The PDK used here is ASAP7 with modified .lib files: the timing, capacitance and power values were changed, while the .lef, .gds and wire RC files are unchanged. All results below are for the modified .lib, and differ from what the original PDK gives.

[src/rtl/dcache_resp_if.sv]
// Purpose : bundles the ME request/response bus and the word-wide memory bus of dcache_resp.
// Latency : n/a (wiring only).
// Backpressure: memory commands are held until mem_req_ready; ME requests only sampled in FREE.
// Ports   : slave modport = cache view (takes ME requests, drives memory commands);
//           master modport = environment view (ME stage plus memory model).
interface dcache_resp_if;
    // ME stage side
    logic        req_valid;
    logic        req_we;
    logic [31:0] req_addr;
    logic [31:0] req_wdata;
    logic [3:0]  req_wstrb;
    logic        resp_valid;
    logic [31:0] resp_rdata;
    logic [5:0]  state;

    // memory side
    logic        mem_req_valid;
    logic        mem_req_ready;
    logic        mem_we;
    logic [31:0] mem_addr;
    logic [31:0] mem_wdata;
    logic [3:0]  mem_wstrb;
    logic        mem_rvalid;
    logic [31:0] mem_rdata;
    logic        mem_bvalid;

    modport slave (
        input  req_valid, req_we, req_addr, req_wdata, req_wstrb,
        output resp_valid, resp_rdata, state,
        output mem_req_valid, mem_we, mem_addr, mem_wdata, mem_wstrb,
        input  mem_req_ready, mem_rvalid, mem_rdata, mem_bvalid
    );

    modport master (
        output req_valid, req_we, req_addr, req_wdata, req_wstrb,
        input  resp_valid, resp_rdata, state,
        input  mem_req_valid, mem_we, mem_addr, mem_wdata, mem_wstrb,
        output mem_req_ready, mem_rvalid, mem_rdata, mem_bvalid
    );
endinterface

[src/rtl/dcache_resp.sv]
// Purpose : direct-mapped, write-through, no-write-allocate data cache for the ME stage.
// Latency : load hit / zero-strobe store respond 1 cycle after accept; misses and stores wait on memory.
// Backpressure: ME may only issue while state == FREE; memory commands held stable until mem_req_ready.
// Ports   : clk, rst (sync, active-high); bus (dcache_resp_if.slave) carries the ME request/response
//           and memory command/refill/ack signals. Optional macro DCACHE_STATS_EN adds hit_cnt/miss_cnt.
module dcache_resp #(
    parameter int INDEX_BITS = 4,
    parameter int LINE_WORDS = 4
) (
    input  logic         clk,
    input  logic         rst,
    dcache_resp_if.slave bus
`ifdef DCACHE_STATS_EN
    ,
    output logic [31:0]  hit_cnt,
    output logic [31:0]  miss_cnt
`endif
);
    localparam int OFF_BITS = $clog2(LINE_WORDS);
    localparam int TAG_BITS = 30 - OFF_BITS - INDEX_BITS;
    localparam int LINES    = 1 << INDEX_BITS;
    localparam int WORDS    = LINES * LINE_WORDS;

    localparam logic [5:0] STATE_FREE    = 6'b000001;
    localparam logic [5:0] STATE_RD_REQ  = 6'b000010;
    localparam logic [5:0] STATE_RD_FILL = 6'b000100;
    localparam logic [5:0] STATE_RD_RESP = 6'b001000;
    localparam logic [5:0] STATE_WR_REQ  = 6'b010000;
    localparam logic [5:0] STATE_WR_WAIT = 6'b100000;

    localparam logic [OFF_BITS-1:0] LAST_BEAT = OFF_BITS'(LINE_WORDS - 1);

    logic [5:0] cur, nxt;

    // storage; data and tags carry no reset, only the valid bits do
    logic [31:0]         data_mem [WORDS];
    logic [TAG_BITS-1:0] tag_mem  [LINES];
    logic [LINES-1:0]    line_vld;

    // captured request (word address)
    logic [29:0]         cap_addr;
    logic [31:0]         cap_wdata;
    logic [3:0]          cap_wstrb;
    logic [OFF_BITS-1:0] cnt;
    logic [31:0]         fill_word;
    logic                pulse;
    logic [31:0]         pulse_dat;

    logic                unused_addr_bits;
    assign unused_addr_bits = ^bus.req_addr[1:0];

    // request decode
    logic [OFF_BITS-1:0]   req_off;
    logic [INDEX_BITS-1:0] req_idx;
    logic [TAG_BITS-1:0]   req_tag;
    logic                  req_hit;
    assign req_off = bus.req_addr[OFF_BITS+1:2];
    assign req_idx = bus.req_addr[OFF_BITS+INDEX_BITS+1:OFF_BITS+2];
    assign req_tag = bus.req_addr[31 -: TAG_BITS];
    assign req_hit = line_vld[req_idx] && (tag_mem[req_idx] == req_tag);

    logic accept, ld_hit, ld_miss, st_go, st_hit, st_nop;
    assign accept  = (cur == STATE_FREE) && bus.req_valid;
    assign ld_hit  = accept && !bus.req_we && req_hit;
    assign ld_miss = accept && !bus.req_we && !req_hit;
    assign st_go   = accept && bus.req_we && (bus.req_wstrb != 4'b0000);
    assign st_hit  = st_go && req_hit;
    assign st_nop  = accept && bus.req_we && (bus.req_wstrb == 4'b0000);

    logic [OFF_BITS-1:0]   cap_off;
    logic [INDEX_BITS-1:0] cap_idx;
    logic [TAG_BITS-1:0]   cap_tag;
    assign cap_off = cap_addr[OFF_BITS-1:0];
    assign cap_idx = cap_addr[OFF_BITS+INDEX_BITS-1:OFF_BITS];
    assign cap_tag = cap_addr[29 -: TAG_BITS];

    logic beat, fill_done, wr_done;
    assign beat      = (cur == STATE_RD_FILL) && bus.mem_rvalid;
    assign fill_done = beat && (cnt == LAST_BEAT);
    // a write ack counts while the command is offered or after it was taken
    assign wr_done   = ((cur == STATE_WR_REQ) && bus.mem_req_ready && bus.mem_bvalid) ||
                       ((cur == STATE_WR_WAIT) && bus.mem_bvalid);

    // state register
    always_ff @(posedge clk) begin
        if (rst) cur <= STATE_FREE;
        else     cur <= nxt;
    end

    // next-state logic
    always_comb begin
        nxt = cur;
        unique case (cur)
            STATE_FREE: begin
                if (ld_miss)    nxt = STATE_RD_REQ;
                else if (st_go) nxt = STATE_WR_REQ;
            end
            STATE_RD_REQ:  if (bus.mem_req_ready) nxt = STATE_RD_FILL;
            STATE_RD_FILL: if (fill_done) nxt = STATE_RD_RESP;
            STATE_RD_RESP: nxt = STATE_FREE;
            STATE_WR_REQ:  if (bus.mem_req_ready) nxt = bus.mem_bvalid ? STATE_FREE : STATE_WR_WAIT;
            STATE_WR_WAIT: if (bus.mem_bvalid) nxt = STATE_FREE;
            default:       nxt = STATE_FREE;
        endcase
    end

    // outputs; command fields come from captured registers so they stay put until accepted
    always_comb begin
        bus.state         = cur;
        bus.resp_valid    = (cur == STATE_RD_RESP) || pulse;
        bus.resp_rdata    = (cur == STATE_RD_RESP) ? fill_word : pulse_dat;
        bus.mem_req_valid = (cur == STATE_RD_REQ) || (cur == STATE_WR_REQ);
        bus.mem_we        = (cur == STATE_WR_REQ);
        bus.mem_addr      = 32'h0;
        bus.mem_wdata     = 32'h0;
        bus.mem_wstrb     = 4'h0;
        if (cur == STATE_RD_REQ) begin
            bus.mem_addr = {cap_addr[29:OFF_BITS], {(OFF_BITS+2){1'b0}}};
        end else if (cur == STATE_WR_REQ) begin
            bus.mem_addr  = {cap_addr, 2'b00};
            bus.mem_wdata = cap_wdata;
            bus.mem_wstrb = cap_wstrb;
        end
    end

    // control state
    always_ff @(posedge clk) begin
        if (rst) begin
            line_vld  <= '0;
            cap_addr  <= '0;
            cap_wdata <= '0;
            cap_wstrb <= '0;
            cnt       <= '0;
            fill_word <= '0;
            pulse     <= 1'b0;
            pulse_dat <= '0;
        end else begin
            pulse     <= ld_hit || st_nop || wr_done;
            pulse_dat <= ld_hit ? data_mem[{req_idx, req_off}] : 32'h0;
            if (accept) begin
                cap_addr  <= bus.req_addr[31:2];
                cap_wdata <= bus.req_wdata;
                cap_wstrb <= bus.req_wstrb;
            end
            if ((cur == STATE_RD_REQ) && bus.mem_req_ready) cnt <= '0;
            else if (beat)                                  cnt <= cnt + OFF_BITS'(1);
            // keep the requested beat itself so the response never reads stale array data
            if (beat && (cnt == cap_off)) fill_word <= bus.mem_rdata;
            if (fill_done) line_vld[cap_idx] <= 1'b1;
        end
    end

    // data and tag arrays
    always_ff @(posedge clk) begin
        if (!rst) begin
            if (st_hit) begin
                for (int b = 0; b < 4; b++) begin
                    if (bus.req_wstrb[b])
                        data_mem[{req_idx, req_off}][8*b +: 8] <= bus.req_wdata[8*b +: 8];
                end
            end
            if (beat)      data_mem[{cap_idx, cnt}] <= bus.mem_rdata;
            if (fill_done) tag_mem[cap_idx]         <= cap_tag;
        end
    end

`ifdef DCACHE_STATS_EN
    always_ff @(posedge clk) begin
        if (rst) begin
            hit_cnt  <= '0;
            miss_cnt <= '0;
        end else begin
            if (ld_hit || st_hit)                  hit_cnt  <= hit_cnt + 32'd1;
            if (ld_miss || (st_go && !req_hit))    miss_cnt <= miss_cnt + 32'd1;
        end
    end
`endif
endmodule

[src/flat_wrapper.sv]
// flat-port wrapper written by rule: the top's interface ports become plain ports
module dcache_resp_flat 
#(
    parameter int INDEX_BITS = 4,
    parameter int LINE_WORDS = 4
)
  (clk, rst, bus_req_valid, bus_req_we, bus_req_addr, bus_req_wdata, bus_req_wstrb, bus_resp_valid, bus_resp_rdata, bus_state, bus_mem_req_valid, bus_mem_we, bus_mem_addr, bus_mem_wdata, bus_mem_wstrb, bus_mem_req_ready, bus_mem_rvalid, bus_mem_rdata, bus_mem_bvalid);
  dcache_resp_if bus_i ();
  input  logic clk;
  input  logic rst;
  input wire logic [$bits(bus_i.req_valid)-1:0] bus_req_valid;
  input wire logic [$bits(bus_i.req_we)-1:0] bus_req_we;
  input wire logic [$bits(bus_i.req_addr)-1:0] bus_req_addr;
  input wire logic [$bits(bus_i.req_wdata)-1:0] bus_req_wdata;
  input wire logic [$bits(bus_i.req_wstrb)-1:0] bus_req_wstrb;
  output wire logic [$bits(bus_i.resp_valid)-1:0] bus_resp_valid;
  output wire logic [$bits(bus_i.resp_rdata)-1:0] bus_resp_rdata;
  output wire logic [$bits(bus_i.state)-1:0] bus_state;
  output wire logic [$bits(bus_i.mem_req_valid)-1:0] bus_mem_req_valid;
  output wire logic [$bits(bus_i.mem_we)-1:0] bus_mem_we;
  output wire logic [$bits(bus_i.mem_addr)-1:0] bus_mem_addr;
  output wire logic [$bits(bus_i.mem_wdata)-1:0] bus_mem_wdata;
  output wire logic [$bits(bus_i.mem_wstrb)-1:0] bus_mem_wstrb;
  input wire logic [$bits(bus_i.mem_req_ready)-1:0] bus_mem_req_ready;
  input wire logic [$bits(bus_i.mem_rvalid)-1:0] bus_mem_rvalid;
  input wire logic [$bits(bus_i.mem_rdata)-1:0] bus_mem_rdata;
  input wire logic [$bits(bus_i.mem_bvalid)-1:0] bus_mem_bvalid;
  assign bus_i.req_valid = bus_req_valid;
  assign bus_i.req_we = bus_req_we;
  assign bus_i.req_addr = bus_req_addr;
  assign bus_i.req_wdata = bus_req_wdata;
  assign bus_i.req_wstrb = bus_req_wstrb;
  assign bus_resp_valid = bus_i.resp_valid;
  assign bus_resp_rdata = bus_i.resp_rdata;
  assign bus_state = bus_i.state;
  assign bus_mem_req_valid = bus_i.mem_req_valid;
  assign bus_mem_we = bus_i.mem_we;
  assign bus_mem_addr = bus_i.mem_addr;
  assign bus_mem_wdata = bus_i.mem_wdata;
  assign bus_mem_wstrb = bus_i.mem_wstrb;
  assign bus_i.mem_req_ready = bus_mem_req_ready;
  assign bus_i.mem_rvalid = bus_mem_rvalid;
  assign bus_i.mem_rdata = bus_mem_rdata;
  assign bus_i.mem_bvalid = bus_mem_bvalid;
  dcache_resp #(.INDEX_BITS(INDEX_BITS), .LINE_WORDS(LINE_WORDS)) u_core (.clk(clk), .rst(rst), .bus(bus_i));
endmodule
[config.mk]
export PLATFORM = asap7
export DESIGN_NAME = dcache_resp_flat
export DESIGN_NICKNAME = d
export VERILOG_FILES = /design/src/rtl/dcache_resp_if.sv /design/src/rtl/dcache_resp.sv /design/src/flat_wrapper.sv
export SDC_FILE = /design/constraint.sdc
export NUM_CORES = 2
export LEC_CHECK = 0
export BUFFER_PORTS_ARGS = -buffer_cell BUFx2_ASAP7_75t_R
export CAP_MARGIN = 20
export CORE_MARGIN = 0.5
export CORE_UTILIZATION = 63
export CORNER = WC
export DETAILED_ROUTE_END_ITERATION = 10
export PLACE_DENSITY = 0.82
export SLEW_MARGIN = 20
export SYNTH_ARGS = -nofsm -noshare
export SYNTH_HDL_FRONTEND = slang
export SYNTH_SLANG_ARGS = --single-unit
export WC_NLDM_LIB_FILES = /design/modified/asap7sc7p5t_AO_RVT_SS_nldm_211120.lib /design/modified/asap7sc7p5t_INVBUF_RVT_SS_nldm_220122.lib /design/modified/asap7sc7p5t_OA_RVT_SS_nldm_211120.lib /design/modified/asap7sc7p5t_SIMPLE_RVT_SS_nldm_211120.lib /design/modified/asap7sc7p5t_SEQ_RVT_SS_nldm_220123.lib
[constraint.sdc]
# times in ps, capacitances in fF
create_clock -name clk -period 840 [get_ports clk]
set_input_delay 168 -clock clk [delete_from_list [all_inputs] [get_ports clk]]
set_output_delay 168 -clock clk [all_outputs]
set_load 5 [all_outputs]
[asap7_excerpts/config.mk]
# From asap7/config.mk (excerpt)
# The design's config.mk overrides what is set with ?=.
export DONT_USE_CELLS          = *x1p*_ASAP7* *xp*_ASAP7*
export DONT_USE_CELLS          += SDF* ICG*
export IO_PLACER_H             ?= M4
export IO_PLACER_V             ?= M5
export PLACE_DENSITY ?= 0.60
export MIN_ROUTING_LAYER       ?= M2
export MIN_CLK_ROUTING_LAYER   ?= M4
export MAX_ROUTING_LAYER       ?= M7
[asap7_excerpts/tech.lef]
# From asap7/lef/asap7_tech_1x_201209.lef (excerpt)
LAYER M2
  TYPE ROUTING ;
  DIRECTION HORIZONTAL ;
  WIDTH 0.018 ;
  PITCH 0.045 0.036 ;
END M2
LAYER M3
  TYPE ROUTING ;
  DIRECTION VERTICAL ;
  PITCH 0.036 ;
  WIDTH 0.018 ;
END M3
LAYER M4
  TYPE ROUTING ;
  DIRECTION HORIZONTAL ;
  PITCH 0.048 ;
  WIDTH 0.024 ;
END M4
LAYER M5
  TYPE ROUTING ;
  DIRECTION VERTICAL ;
  PITCH 0.048 ;
  WIDTH 0.024 ;
END M5
LAYER M6
  TYPE ROUTING ;
  DIRECTION HORIZONTAL ;
  PITCH 0.064 ;
  WIDTH 0.032 ;
END M6
LAYER M7
  TYPE ROUTING ;
  DIRECTION VERTICAL ;
  PITCH 0.064 ;
  WIDTH 0.032 ;
  TYPE ROUTING ;
  DIRECTION VERTICAL ;
END M7
# From asap7/lef/asap7sc7p5t_28_R_1x_220121a.lef (excerpt)
SITE asap7sc7p5t
  CLASS CORE ;
  SIZE 0.054 BY 0.270 ;
END asap7sc7p5t
[asap7_excerpts/setRC.tcl]
# From asap7/setRC.tcl (excerpt)
# kohm/um and fF/um, for estimates until the routed wires are extracted.
set_layer_rc -layer M2 -resistance 4.62311E-02 -capacitance 1.84542E-01
set_layer_rc -layer M3 -resistance 3.63251E-02 -capacitance 1.53955E-01
set_layer_rc -layer M4 -resistance 2.03083E-02 -capacitance 1.89434E-01
set_layer_rc -layer M5 -resistance 1.93005E-02 -capacitance 1.71593E-01
set_layer_rc -layer M6 -resistance 1.18619E-02 -capacitance 1.76146E-01
set_layer_rc -layer M7 -resistance 1.25311E-02 -capacitance 1.47030E-01
set_wire_rc -signal -resistance 3.23151E-02 -capacitance 1.73323E-01
set_wire_rc -clock -resistance 5.13971E-02 -capacitance 1.44549E-01
[asap7_excerpts/modified/cells.lib]
/* modified .lib: these are not the original PDK's values */
/* An excerpt, not the whole library; the values are the modified ones that the flow read. It holds,
   for a selection of cell families, the type with the most total area after synthesis. It also
   covers part of the worst setup path after layout. Some of that path's arcs have their delay
   table, with only the index points near the path's slews and loads. Where several tables fit an
   arc's edges, the slowest sets its delay; tables that set no delay on this path are left out.
   Further tables are examples, with their first few index points only. All files have the units and
   conditions of the first. Other cells, attributes and tables are omitted. */
/* /design/modified/asap7sc7p5t_AO_RVT_SS_nldm_211120.lib (modified) */
library (asap7sc7p5t_AO_RVT_SS_nldm_211120) {
  delay_model : table_lookup;
  capacitive_load_unit (1,ff);
  leakage_power_unit : "1pW";
  time_unit : "1ps";
  voltage_unit : "1V";
  nom_voltage : 0.63;
  lu_table_template (delay_template_7x7_x1) {
    variable_1 : input_net_transition;
    variable_2 : total_output_net_capacitance;
  }
  cell (AO21x1_ASAP7_75t_R) {
    area : 0.08748;
    leakage_power () {
      value : 829.696;
    }
    pin (Y) {
      direction : output;
      function : "(A1 * A2) + (B)";
      timing () {
        related_pin : "A1";
        timing_sense : positive_unate;
        timing_type : combinational;
        cell_rise (delay_template_7x7_x1) {
          index_1 ("5, 10, 20");
          index_2 ("0.72, 1.44, 2.88");
          values ( \
            "25.7569, 31.2378, 41.3358", \
            "27.075, 32.5591, 42.6556", \
            "29.6243, 35.0726, 45.1725" \
          );
        }
      }
    }
    pin (A1) {
      direction : input;
      capacitance : 0.360154;
    }
    pin (A2) {
      direction : input;
      capacitance : 0.369776;
    }
    pin (B) {
      direction : input;
      capacitance : 0.370399;
    }
  }
}
/* /design/modified/asap7sc7p5t_INVBUF_RVT_SS_nldm_220122.lib (modified) */
library (asap7sc7p5t_INVBUF_RVT_SS_nldm_211120) {
  lu_table_template (delay_template_7x7_x1) {
    variable_1 : input_net_transition;
    variable_2 : total_output_net_capacitance;
  }
  cell (BUFx2_ASAP7_75t_R) {
    area : 0.0729;
    leakage_power () {
      value : 792.078;
    }
    pin (Y) {
      direction : output;
      function : "A";
    }
    pin (A) {
      direction : input;
      capacitance : 0.359615;
    }
  }
  cell (BUFx6f_ASAP7_75t_R) {
    area : 0.1458;
    pin (Y) {
      direction : output;
      function : "A";
      timing () {
        related_pin : "A";
        timing_sense : positive_unate;
        timing_type : combinational;
        cell_fall (delay_template_7x7_x1) {
          index_1 ("10, 20, 40");
          index_2 ("23.04, 46.08");
          values ( \
            "34.5006, 49.3405", \
            "37.31, 52.1675", \
            "42.6439, 57.4979" \
          );
        }
      }
    }
    pin (A) {
      direction : input;
      capacitance : 0.79466;
    }
  }
  cell (INVx1_ASAP7_75t_R) {
    area : 0.04374;
    leakage_power () {
      value : 473.796;
    }
    pin (Y) {
      direction : output;
      function : "!A";
    }
    pin (A) {
      direction : input;
      capacitance : 0.549828;
    }
  }
  cell (INVx5_ASAP7_75t_R) {
    area : 0.10206;
    pin (Y) {
      direction : output;
      function : "!A";
      timing () {
        related_pin : "A";
        timing_sense : negative_unate;
        timing_type : combinational;
        cell_fall (delay_template_7x7_x1) {
          index_1 ("10, 20, 40");
          index_2 ("2.88, 5.76, 11.52");
          values ( \
            "7.96079, 10.5688, 15.6248", \
            "10.6041, 13.7719, 18.8796", \
            "14.1845, 18.7482, 25.4348" \
          );
        }
      }
    }
    pin (A) {
      direction : input;
      capacitance : 2.5629;
    }
  }
}
/* /design/modified/asap7sc7p5t_OA_RVT_SS_nldm_211120.lib (modified) */
library (asap7sc7p5t_OA_RVT_SS_nldm_211120) {
  lu_table_template (delay_template_7x7_x1) {
    variable_1 : input_net_transition;
    variable_2 : total_output_net_capacitance;
  }
  power_lut_template (power_template_7x7_x1) {
    variable_1 : input_transition_time;
    variable_2 : total_output_net_capacitance;
  }
  cell (OA211x2_ASAP7_75t_R) {
    area : 0.11664;
    pin (Y) {
      direction : output;
      function : "(A1 * B * C) + (A2 * B * C)";
      timing () {
        related_pin : "B";
        timing_sense : positive_unate;
        timing_type : combinational;
        when : "(A1 * A2 * C)";
        cell_fall (delay_template_7x7_x1) {
          index_1 ("40, 80, 160");
          index_2 ("1.44, 2.88");
          values ( \
            "83.9747, 92.0587", \
            "103.736, 111.607", \
            "137.209, 145.868" \
          );
        }
      }
    }
    pin (A1) {
      direction : input;
      capacitance : 0.461568;
    }
    pin (A2) {
      direction : input;
      capacitance : 0.491031;
    }
    pin (B) {
      direction : input;
      capacitance : 0.372241;
    }
    pin (C) {
      direction : input;
      capacitance : 0.382659;
    }
  }
  cell (OA21x2_ASAP7_75t_R) {
    area : 0.10206;
    leakage_power () {
      value : 1846.8;
    }
    pin (Y) {
      direction : output;
      function : "(A1 * B) + (A2 * B)";
      internal_power () {
        related_pin : "B";
        when : "(!A1 * A2)";
        rise_power (power_template_7x7_x1) {
          index_1 ("5, 10");
          index_2 ("1.44, 2.88, 5.76");
          values ( \
            "0.243648, 0.254351, 0.264323", \
            "0.240239, 0.250565, 0.260709" \
          );
        }
      }
    }
    pin (A1) {
      direction : input;
      capacitance : 0.523265;
    }
    pin (A2) {
      direction : input;
      capacitance : 0.553782;
    }
    pin (B) {
      direction : input;
      capacitance : 0.54224;
    }
  }
}
/* /design/modified/asap7sc7p5t_SIMPLE_RVT_SS_nldm_211120.lib (modified) */
library (asap7sc7p5t_SIMPLE_RVT_SS_nldm_211120) {
  lu_table_template (delay_template_7x7_x1) {
    variable_1 : input_net_transition;
    variable_2 : total_output_net_capacitance;
  }
  power_lut_template (power_template_7x7_x1) {
    variable_1 : input_transition_time;
    variable_2 : total_output_net_capacitance;
  }
  cell (AND2x2_ASAP7_75t_R) {
    area : 0.08748;
    pin (Y) {
      direction : output;
      function : "(A * B)";
      timing () {
        related_pin : "A";
        timing_sense : positive_unate;
        timing_type : combinational;
        cell_fall (delay_template_7x7_x1) {
          index_1 ("40, 80");
          index_2 ("5.76, 11.52, 23.04");
          values ( \
            "41.8727, 52.9416, 74.3943", \
            "51.398, 62.4948, 83.9405" \
          );
        }
      }
    }
    pin (A) {
      direction : input;
      capacitance : 0.295347;
    }
    pin (B) {
      direction : input;
      capacitance : 0.323656;
    }
  }
  cell (AND5x2_ASAP7_75t_R) {
    area : 0.2916;
    leakage_power () {
      value : 1509.9;
    }
    pin (Y) {
      direction : output;
      function : "(A * B * C * D * E)";
    }
    pin (A) {
      direction : input;
      capacitance : 0.614337;
    }
    pin (B) {
      direction : input;
      capacitance : 0.584168;
    }
    pin (C) {
      direction : input;
      capacitance : 0.602128;
    }
    pin (D) {
      direction : input;
      capacitance : 0.58211;
    }
    pin (E) {
      direction : input;
      capacitance : 0.572926;
    }
  }
  cell (NAND2x1_ASAP7_75t_R) {
    area : 0.08748;
    leakage_power () {
      value : 632.338;
    }
    pin (Y) {
      direction : output;
      function : "(!A) + (!B)";
      timing () {
        related_pin : "A";
        timing_sense : negative_unate;
        timing_type : combinational;
        cell_rise (delay_template_7x7_x1) {
          index_1 ("5, 10, 20");
          index_2 ("0.72, 1.44, 2.88");
          values ( \
            "11.926, 15.7076, 23.1114", \
            "13.236, 17.05, 24.4845", \
            "16.0545, 19.8454, 27.2802" \
          );
        }
      }
    }
    pin (A) {
      direction : input;
      capacitance : 0.619682;
    }
    pin (B) {
      direction : input;
      capacitance : 0.619377;
    }
  }
  cell (NOR2x2_ASAP7_75t_R) {
    area : 0.1458;
    leakage_power () {
      value : 1163.18;
    }
    pin (Y) {
      direction : output;
      function : "(!A * !B)";
      timing () {
        related_pin : "B";
        timing_sense : negative_unate;
        timing_type : combinational;
        cell_fall (delay_template_7x7_x1) {
          index_1 ("40, 80");
          index_2 ("5.76, 11.52, 23.04");
          values ( \
            "27.2794, 38.5479, 61.0337", \
            "37.2505, 50.7721, 73.2599" \
          );
        }
      }
    }
    pin (A) {
      direction : input;
      capacitance : 1.79203;
    }
    pin (B) {
      direction : input;
      capacitance : 1.90795;
    }
  }
  cell (OR3x1_ASAP7_75t_R) {
    area : 0.08748;
    leakage_power () {
      value : 997.444;
    }
    pin (Y) {
      direction : output;
      function : "(A) + (B) + (C)";
      internal_power () {
        related_pin : "C";
        rise_power (power_template_7x7_x1) {
          index_1 ("5, 10");
          index_2 ("0.72, 1.44, 2.88");
          values ( \
            "0.114972, 0.119096, 0.122349", \
            "0.112674, 0.116799, 0.120271" \
          );
        }
      }
    }
    pin (A) {
      direction : input;
      capacitance : 0.362458;
    }
    pin (B) {
      direction : input;
      capacitance : 0.337196;
    }
    pin (C) {
      direction : input;
      capacitance : 0.33754;
    }
  }
  cell (OR5x1_ASAP7_75t_R) {
    area : 0.11664;
    pin (Y) {
      direction : output;
      function : "(A) + (B) + (C) + (D) + (E)";
      timing () {
        related_pin : "B";
        timing_sense : positive_unate;
        timing_type : combinational;
        cell_fall (delay_template_7x7_x1) {
          index_1 ("10, 20, 40");
          index_2 ("0.72, 1.44");
          values ( \
            "54.6725, 60.668", \
            "56.1726, 62.1824", \
            "59.2899, 65.3103" \
          );
        }
      }
    }
    pin (A) {
      direction : input;
      capacitance : 0.318818;
    }
    pin (B) {
      direction : input;
      capacitance : 0.286928;
    }
    pin (C) {
      direction : input;
      capacitance : 0.285908;
    }
    pin (D) {
      direction : input;
      capacitance : 0.286753;
    }
    pin (E) {
      direction : input;
      capacitance : 0.311302;
    }
  }
  cell (TIELOx1_ASAP7_75t_R) {
    area : 0.04374;
    leakage_power () {
      value : 0.697152;
    }
    pin (L) {
      direction : output;
      function : "0";
    }
  }
  cell (XNOR2x2_ASAP7_75t_R) {
    area : 0.16038;
    leakage_power () {
      value : 1475.98;
    }
    pin (Y) {
      direction : output;
      function : "(A * B) + (!A * !B)";
      timing () {
        related_pin : "B";
        timing_sense : negative_unate;
        timing_type : combinational;
        when : "!A";
        cell_rise (delay_template_7x7_x1) {
          index_1 ("10, 20, 40, 80");
          index_2 ("1.44, 2.88, 5.76");
          values ( \
            "62.6605, 70.1501, 83.9105", \
            "66.8967, 74.3747, 88.1679", \
            "74.9396, 82.4303, 96.4103", \
            "86.1037, 93.5733, 107.35" \
          );
        }
      }
    }
    pin (A) {
      direction : input;
      capacitance : 0.739797;
    }
    pin (B) {
      direction : input;
      capacitance : 0.704209;
    }
  }
}
/* /design/modified/asap7sc7p5t_SEQ_RVT_SS_nldm_220123.lib (modified) */
library (asap7sc7p5t_SEQ_RVT_SS_nldm_220123) {
  lu_table_template (delay_template_7x7) {
    variable_1 : input_net_transition;
    variable_2 : total_output_net_capacitance;
  }
  power_lut_template (passive_power_template_7x1) {
    variable_1 : input_transition_time;
  }
  cell (DFFHQNx1_ASAP7_75t_R) {
    area : 0.2916;
    leakage_power () {
      value : 2455.63;
    }
    pin (QN) {
      direction : output;
      function : "IQN";
      timing () {
        related_pin : "CLK";
        timing_sense : non_unate;
        timing_type : rising_edge;
        cell_rise (delay_template_7x7) {
          index_1 ("5, 10, 20");
          index_2 ("0.72, 1.44, 2.88");
          values ( \
            "53.7369, 59.6971, 69.4565", \
            "55.1464, 61.1025, 70.8665", \
            "58.0169, 63.9692, 73.7296" \
          );
        }
      }
    }
    pin (CLK) {
      direction : input;
      capacitance : 0.294781;
      internal_power () {
        when : "(!D * !QN)";
        fall_power (passive_power_template_7x1) {
          index_1 ("5, 10");
          values ( \
            "0.428737, 0.426739" \
          );
        }
      }
    }
    pin (D) {
      direction : input;
      capacitance : 0.346319;
    }
    ff (IQN,IQNN) {
      clocked_on : "CLK";
      next_state : "!D";
    }
  }
}
# results with the modified .lib
# ---- Use of the excerpt's cells after synthesis
# cell_type count total_area_um2
set synth_cell_usage {}
lappend synth_cell_usage {DFFHQNx1 2587 754.369}
lappend synth_cell_usage {OA21x2 2371 241.984}
lappend synth_cell_usage {OR3x1 2186 191.231}
lappend synth_cell_usage {OA211x2 941 109.758}
lappend synth_cell_usage {BUFx2 1423 103.737}
lappend synth_cell_usage {INVx1 2188 95.703}
lappend synth_cell_usage {NAND2x1 1048 91.679}
lappend synth_cell_usage {AND5x2 253 73.775}
lappend synth_cell_usage {AO21x1 820 71.734}
lappend synth_cell_usage {AND2x2 818 71.559}
lappend synth_cell_usage {NOR2x2 220 32.076}
lappend synth_cell_usage {XNOR2x2 19 3.047}
lappend synth_cell_usage {OR5x1 12 1.400}
lappend synth_cell_usage {BUFx6f 4 0.583}
lappend synth_cell_usage {TIELOx1 1 0.044}
lappend synth_cell_usage {{other types (27)} 1267 136.775}
lappend synth_cell_usage {{all cells} 16158 1979.454}

# ---- Worst setup path after layout, arc by arc
# With extracted wires. A load is pins plus wire; the timer also models wire resistance, so a delay can differ from the table's value at that load.
dict set report layout_path_start {
  kind {input to register}
  input_arrival_ps 168.0
}
# cell_type pins edges wire_delay_in_ps in_slew_ps fanout load_cap_fF cell_delay_ps
set layout_arcs {}
lappend layout_arcs {BUFx6f A->Y rise->rise 0.0 0.2 7 9.14 18.9}
lappend layout_arcs {INVx5 A->Y rise->fall 3.7 26.1 5 3.90 12.9}
lappend layout_arcs {BUFx6f A->Y fall->fall 0.3 13.3 31 23.72 26.8}
lappend layout_arcs {AND2x2 A->Y fall->fall 20.2 72.7 13 13.81 63.4}
lappend layout_arcs {OA211x2 B->Y fall->fall 1.3 62.9 1 0.77 91.6}
lappend layout_arcs {OR5x1 B->Y fall->fall 0.1 27.0 1 0.62 56.4}
lappend layout_arcs {OA21x2 B->Y fall->fall 0.0 20.7 1 0.94 37.8}
lappend layout_arcs {XNOR2x2 B->Y fall->rise 0.1 21.5 2 1.66 68.5}
lappend layout_arcs {AND5x1 B->Y rise->rise 0.3 30.2 2 3.42 58.5}
lappend layout_arcs {BUFx6f A->Y rise->rise 1.1 48.2 11 17.09 33.5}
lappend layout_arcs {BUFx6f A->Y rise->rise 11.7 54.3 32 25.82 46.1}
lappend layout_arcs {AND5x2 A->Y rise->rise 5.6 59.3 9 8.16 61.7}
lappend layout_arcs {NOR2x2 B->Y rise->fall 3.8 59.5 8 5.92 32.2}
lappend layout_arcs {OA21x2 A2->Y fall->fall 0.9 43.0 1 0.56 57.2}
dict set report layout_path_end {
  arrival_ps 882.4
  required_time_ps 950.1
  path_slack_ps 67.7
}

# results with the modified .lib
==> impl_metrics.csv <==
group,metric,value,unit
run_status,status,"completed",
synthesis,ys_top_cells_by_area,"DFFHQNx1, OA21x2, OR3x1",
global_routing,grt_pass1_vias,125000,
final_layout,nFillCells,15300,
pwr,p_comb_share,11.3,%
final_layout,layout.cells.non_filler,16300,
drt,first_pass_iters,6,
drt,wl_m2,15800,um
pwr,power.internal,5.56,mW
global_routing,grt_use_total,17.8,%
timing,worstMarginPinSlew,260,ps
synthesis,ys.flop_type,"DFFHQNx1",
global_routing,gr-total-overflow,0,
placement,placed_cells,16000,
timing,rsz0062_at_grt,"no",
clocking,clock_path_buffers,4,
final_layout,antenna_cells,0,
pwr,power.switching,1.22,mW
timing,setup_violations,0,
drt,vias_per_cell,8.90,
pwr,swShare,18.0,%
drt,wl,50500,um
drt,drtIter0Drc,3744,
timing,fmax,1290,MHz
hold_path,min_path_type,"reg -> reg",
clocking,postCtsSetupRepairBufs,0,
timing,finClkSkew,17.7,ps
worst_setup_path,setup.worst_path.start,"bus_req_addr[5]",
timing,finalHoldViolations,0,
synthesis,syn_inst,16200,
floorplan,start_util,63.2,%
pwr,peakVddDrop,2.07,mV
clocking,cts_root_buffer,"BUFx16f",
placement,place_congestion,0.639,
synthesis,synth.most_common_cell,"DFFHQNx1",
pwr,seqPwrFrac,42.5,%
floorplan,fp.dieW,57.1,um
synthesis,synth-seq-area-share,38.1,%
synthesis,ys_warn_count,1,
timing,post-route-period-util,91.9,%
global_routing,grt_max_degree,112,
drt,drc,0,
pwr,p_per_area,3280,nW/um^2
worst_setup_path,crit_path_start_kind,"input port",
clocking,clk_latency,128,ps
pwr,p_leak,21100,nW
clocking,ctsResizeCount,0,
synthesis,synth_cell_types,42,
final_layout,utilization,66.2,%
synthesis,synthArstFlopShare,0,%
clocking,cts_max_level,4,
drt,wire_per_inst,3.10,um
synthesis,synth_top_area_share,38.1,%
synthesis,ys_ff_latch,2587,
synthesis,yosys.area.top_type,"DFFHQNx1",
placement,hpwlAfterDp,33800,um
worst_setup_path,end_kind,"register",
final_layout,drive_gt1_share,36.8,%
clocking,cts_tree,"built",
clocking,cts_sinks,2587,
placement,port_buffers,211,
drt,drtAntennaViolNets,0,
timing,slew_headroom,18.7,%
global_routing,grt_pass1_wl,73100,um
hold_path,min-delay-start,"u_core.line_vld[2]",
clocking,hold_buffers,0,
worst_setup_path,cp.arrival,882,ps
worst_setup_path,cp_max_fo,32,
pwr,p_clk_share,46.2,%
synthesis,synth_common_cells,"DFFHQNx1, OA21x2, INVx1",
drt,dr_total_vias,145000,
drt,m3_length,25000,um
worst_setup_path,r2r_start,"u_core.tag_mem[9][12]",
worst_setup_path,worstSetupPathType,"in -> reg",
floorplan,coreArea,3130,sq um
timing,slew_violations,0,
drt,dr_wl_m4,8050,um
final_layout,nets,15700,
synthesis,syn_area,1980,sq um
clocking,cts.reportedPaths.clkPinSlew,15,ps
floorplan,pin_count,216,
synthesis,synth_area_per_cell,0.123,sq um
floorplan,die_area,3260,sq um
worst_setup_path,critPathRequiredTime,950,ps
flow_run,drv_cap,0,
clocking,cts_made_buffers,169,
timing,post-route-min-period,772,ps
final_layout,syn2layout_area_growth,4.70,%
floorplan,die_h,57.1,um
floorplan,row_count,207,
[state kept, by name, summed over array words and instances (netlist names)]
| register | flops |
|---|---|
| u_core.tag_mem | 384 |
| u_core.data_mem | 2048 |
| u_core.line_vld | 16 |
| u_core.cnt | 2 |
| u_core.fill_word | 32 |
| u_core.cap_addr | 30 |
| u_core.pulse_dat | 32 |
| u_core.cap_wstrb | 4 |
| u_core.cap_wdata | 32 |
| u_core.bus.state | 6 |
| u_core.pulse | 1 |
[cell families (layout without fill, tap and decap cells)]
group                  after synthesis  after routing  synth area share [%]
flip-flops                        2587           2587                  38.1
XOR/XNOR                            24             24                 0.194
buffers and inverters             3659           3193                  10.3
AO/OA/AOI/OAI                     4806           4806                  25.5
AND/OR/NAND/NOR                   5081           5081                  25.8
other                                1              2               0.00221
[power by group through the flow]
stage | sequential, mW | combinational (mW) | clock, mW
6_report | 2.89 | 0.771 | 3.14
5_1_grt | 2.89 | 0.787 | 3.21
4_1_cts | 2.89 | 0.758 | 3.12
3_5_place_dp | 2.95 | 0.756 | 0
3_3_place_gp | 2.95 | 0.752 | 0
2_1_floorplan | 2.90 | 0.695 | 0
[through the flow]
stage | setup WS (ps) | power, mW | area, sq um | TNS [ps] | hold WS, ps
after floorplan | 75.9 | 3.60 | 1980 | 0 | 64.1
after global placement | -9.86 | 3.71 | 1980 | -804 | 66.1
after detailed placement | -13.7 | 3.71 | 1980 | -2652 | 66.9
after CTS | 105 | 6.77 | 2070 | 0 | 67.2
after global routing | 83.1 | 6.89 | 2070 | 0 | 69.5
final | 67.7 | 6.80 | 2070 | 0 | 66.8
[worst paths after layout]
check / cells after the start / end / slack [ps]
worst min-delay path: 1 / u_core.line_vld[2] / 67
worst max register to register: 12 / u_core.data_mem[14][22] / 117
worst max-delay path: 14 / u_core.data_mem[30][14] / 68
worst min register to register: 1 / u_core.line_vld[2] / 67
[critical path, cell delays in order]
cell	delay, ps
BUFx6f	19
INVx5	13
BUFx6f	27
AND2x2	63
OA211x2	92
OR5x1	56
OA21x2	38
XNOR2x2	69
AND5x1	58
BUFx6f	33
BUFx6f	46
AND5x2	62
NOR2x2	32
OA21x2	57
[area by class of cell]
class                           instances  area [sq um]  area share, %
Multi-Input combinational cell       9911          1020           49.3
Sequential cell                      2587           754           36.4
Inverter                             2189          96.0           4.63
Clock buffer                          282          92.3           4.45
Timing Repair Buffer                  703          87.7           4.23
Tap cell                              623          18.2          0.877
Clock inverter                         19          2.27          0.110
Tie cell                                2        0.0875        0.00422
[layer usage]
layer	vias to the layer above	GRT usage [%]	part of all wire, %
M1	53000	-	-
M2	79300	40.4	31
M3	11900	37.3	50
M4	1024	5.45	16
M5	28	3.50	3.1
M6	5	0.0780	0.079
M7	-	0.0892	0.057
[cells in the final DEF (no fill, tap or decap), drive strengths merged, types with 269 or more instances in the layout]
cell | netlist | layout
DFFHQN | 2587 | 2587
AOI21 | 366 | 366
OA21 | 2371 | 2371
AND2 | 819 | 819
BUF | 1470 | 985
NOR2 | 407 | 407
OR3 | 2186 | 2186
INV | 2189 | 2205
AO21 | 820 | 820
OA211 | 941 | 941
AND5 | 269 | 269
NAND2 | 1048 | 1048
Note: power is estimated with default switching activity, not from simulation.
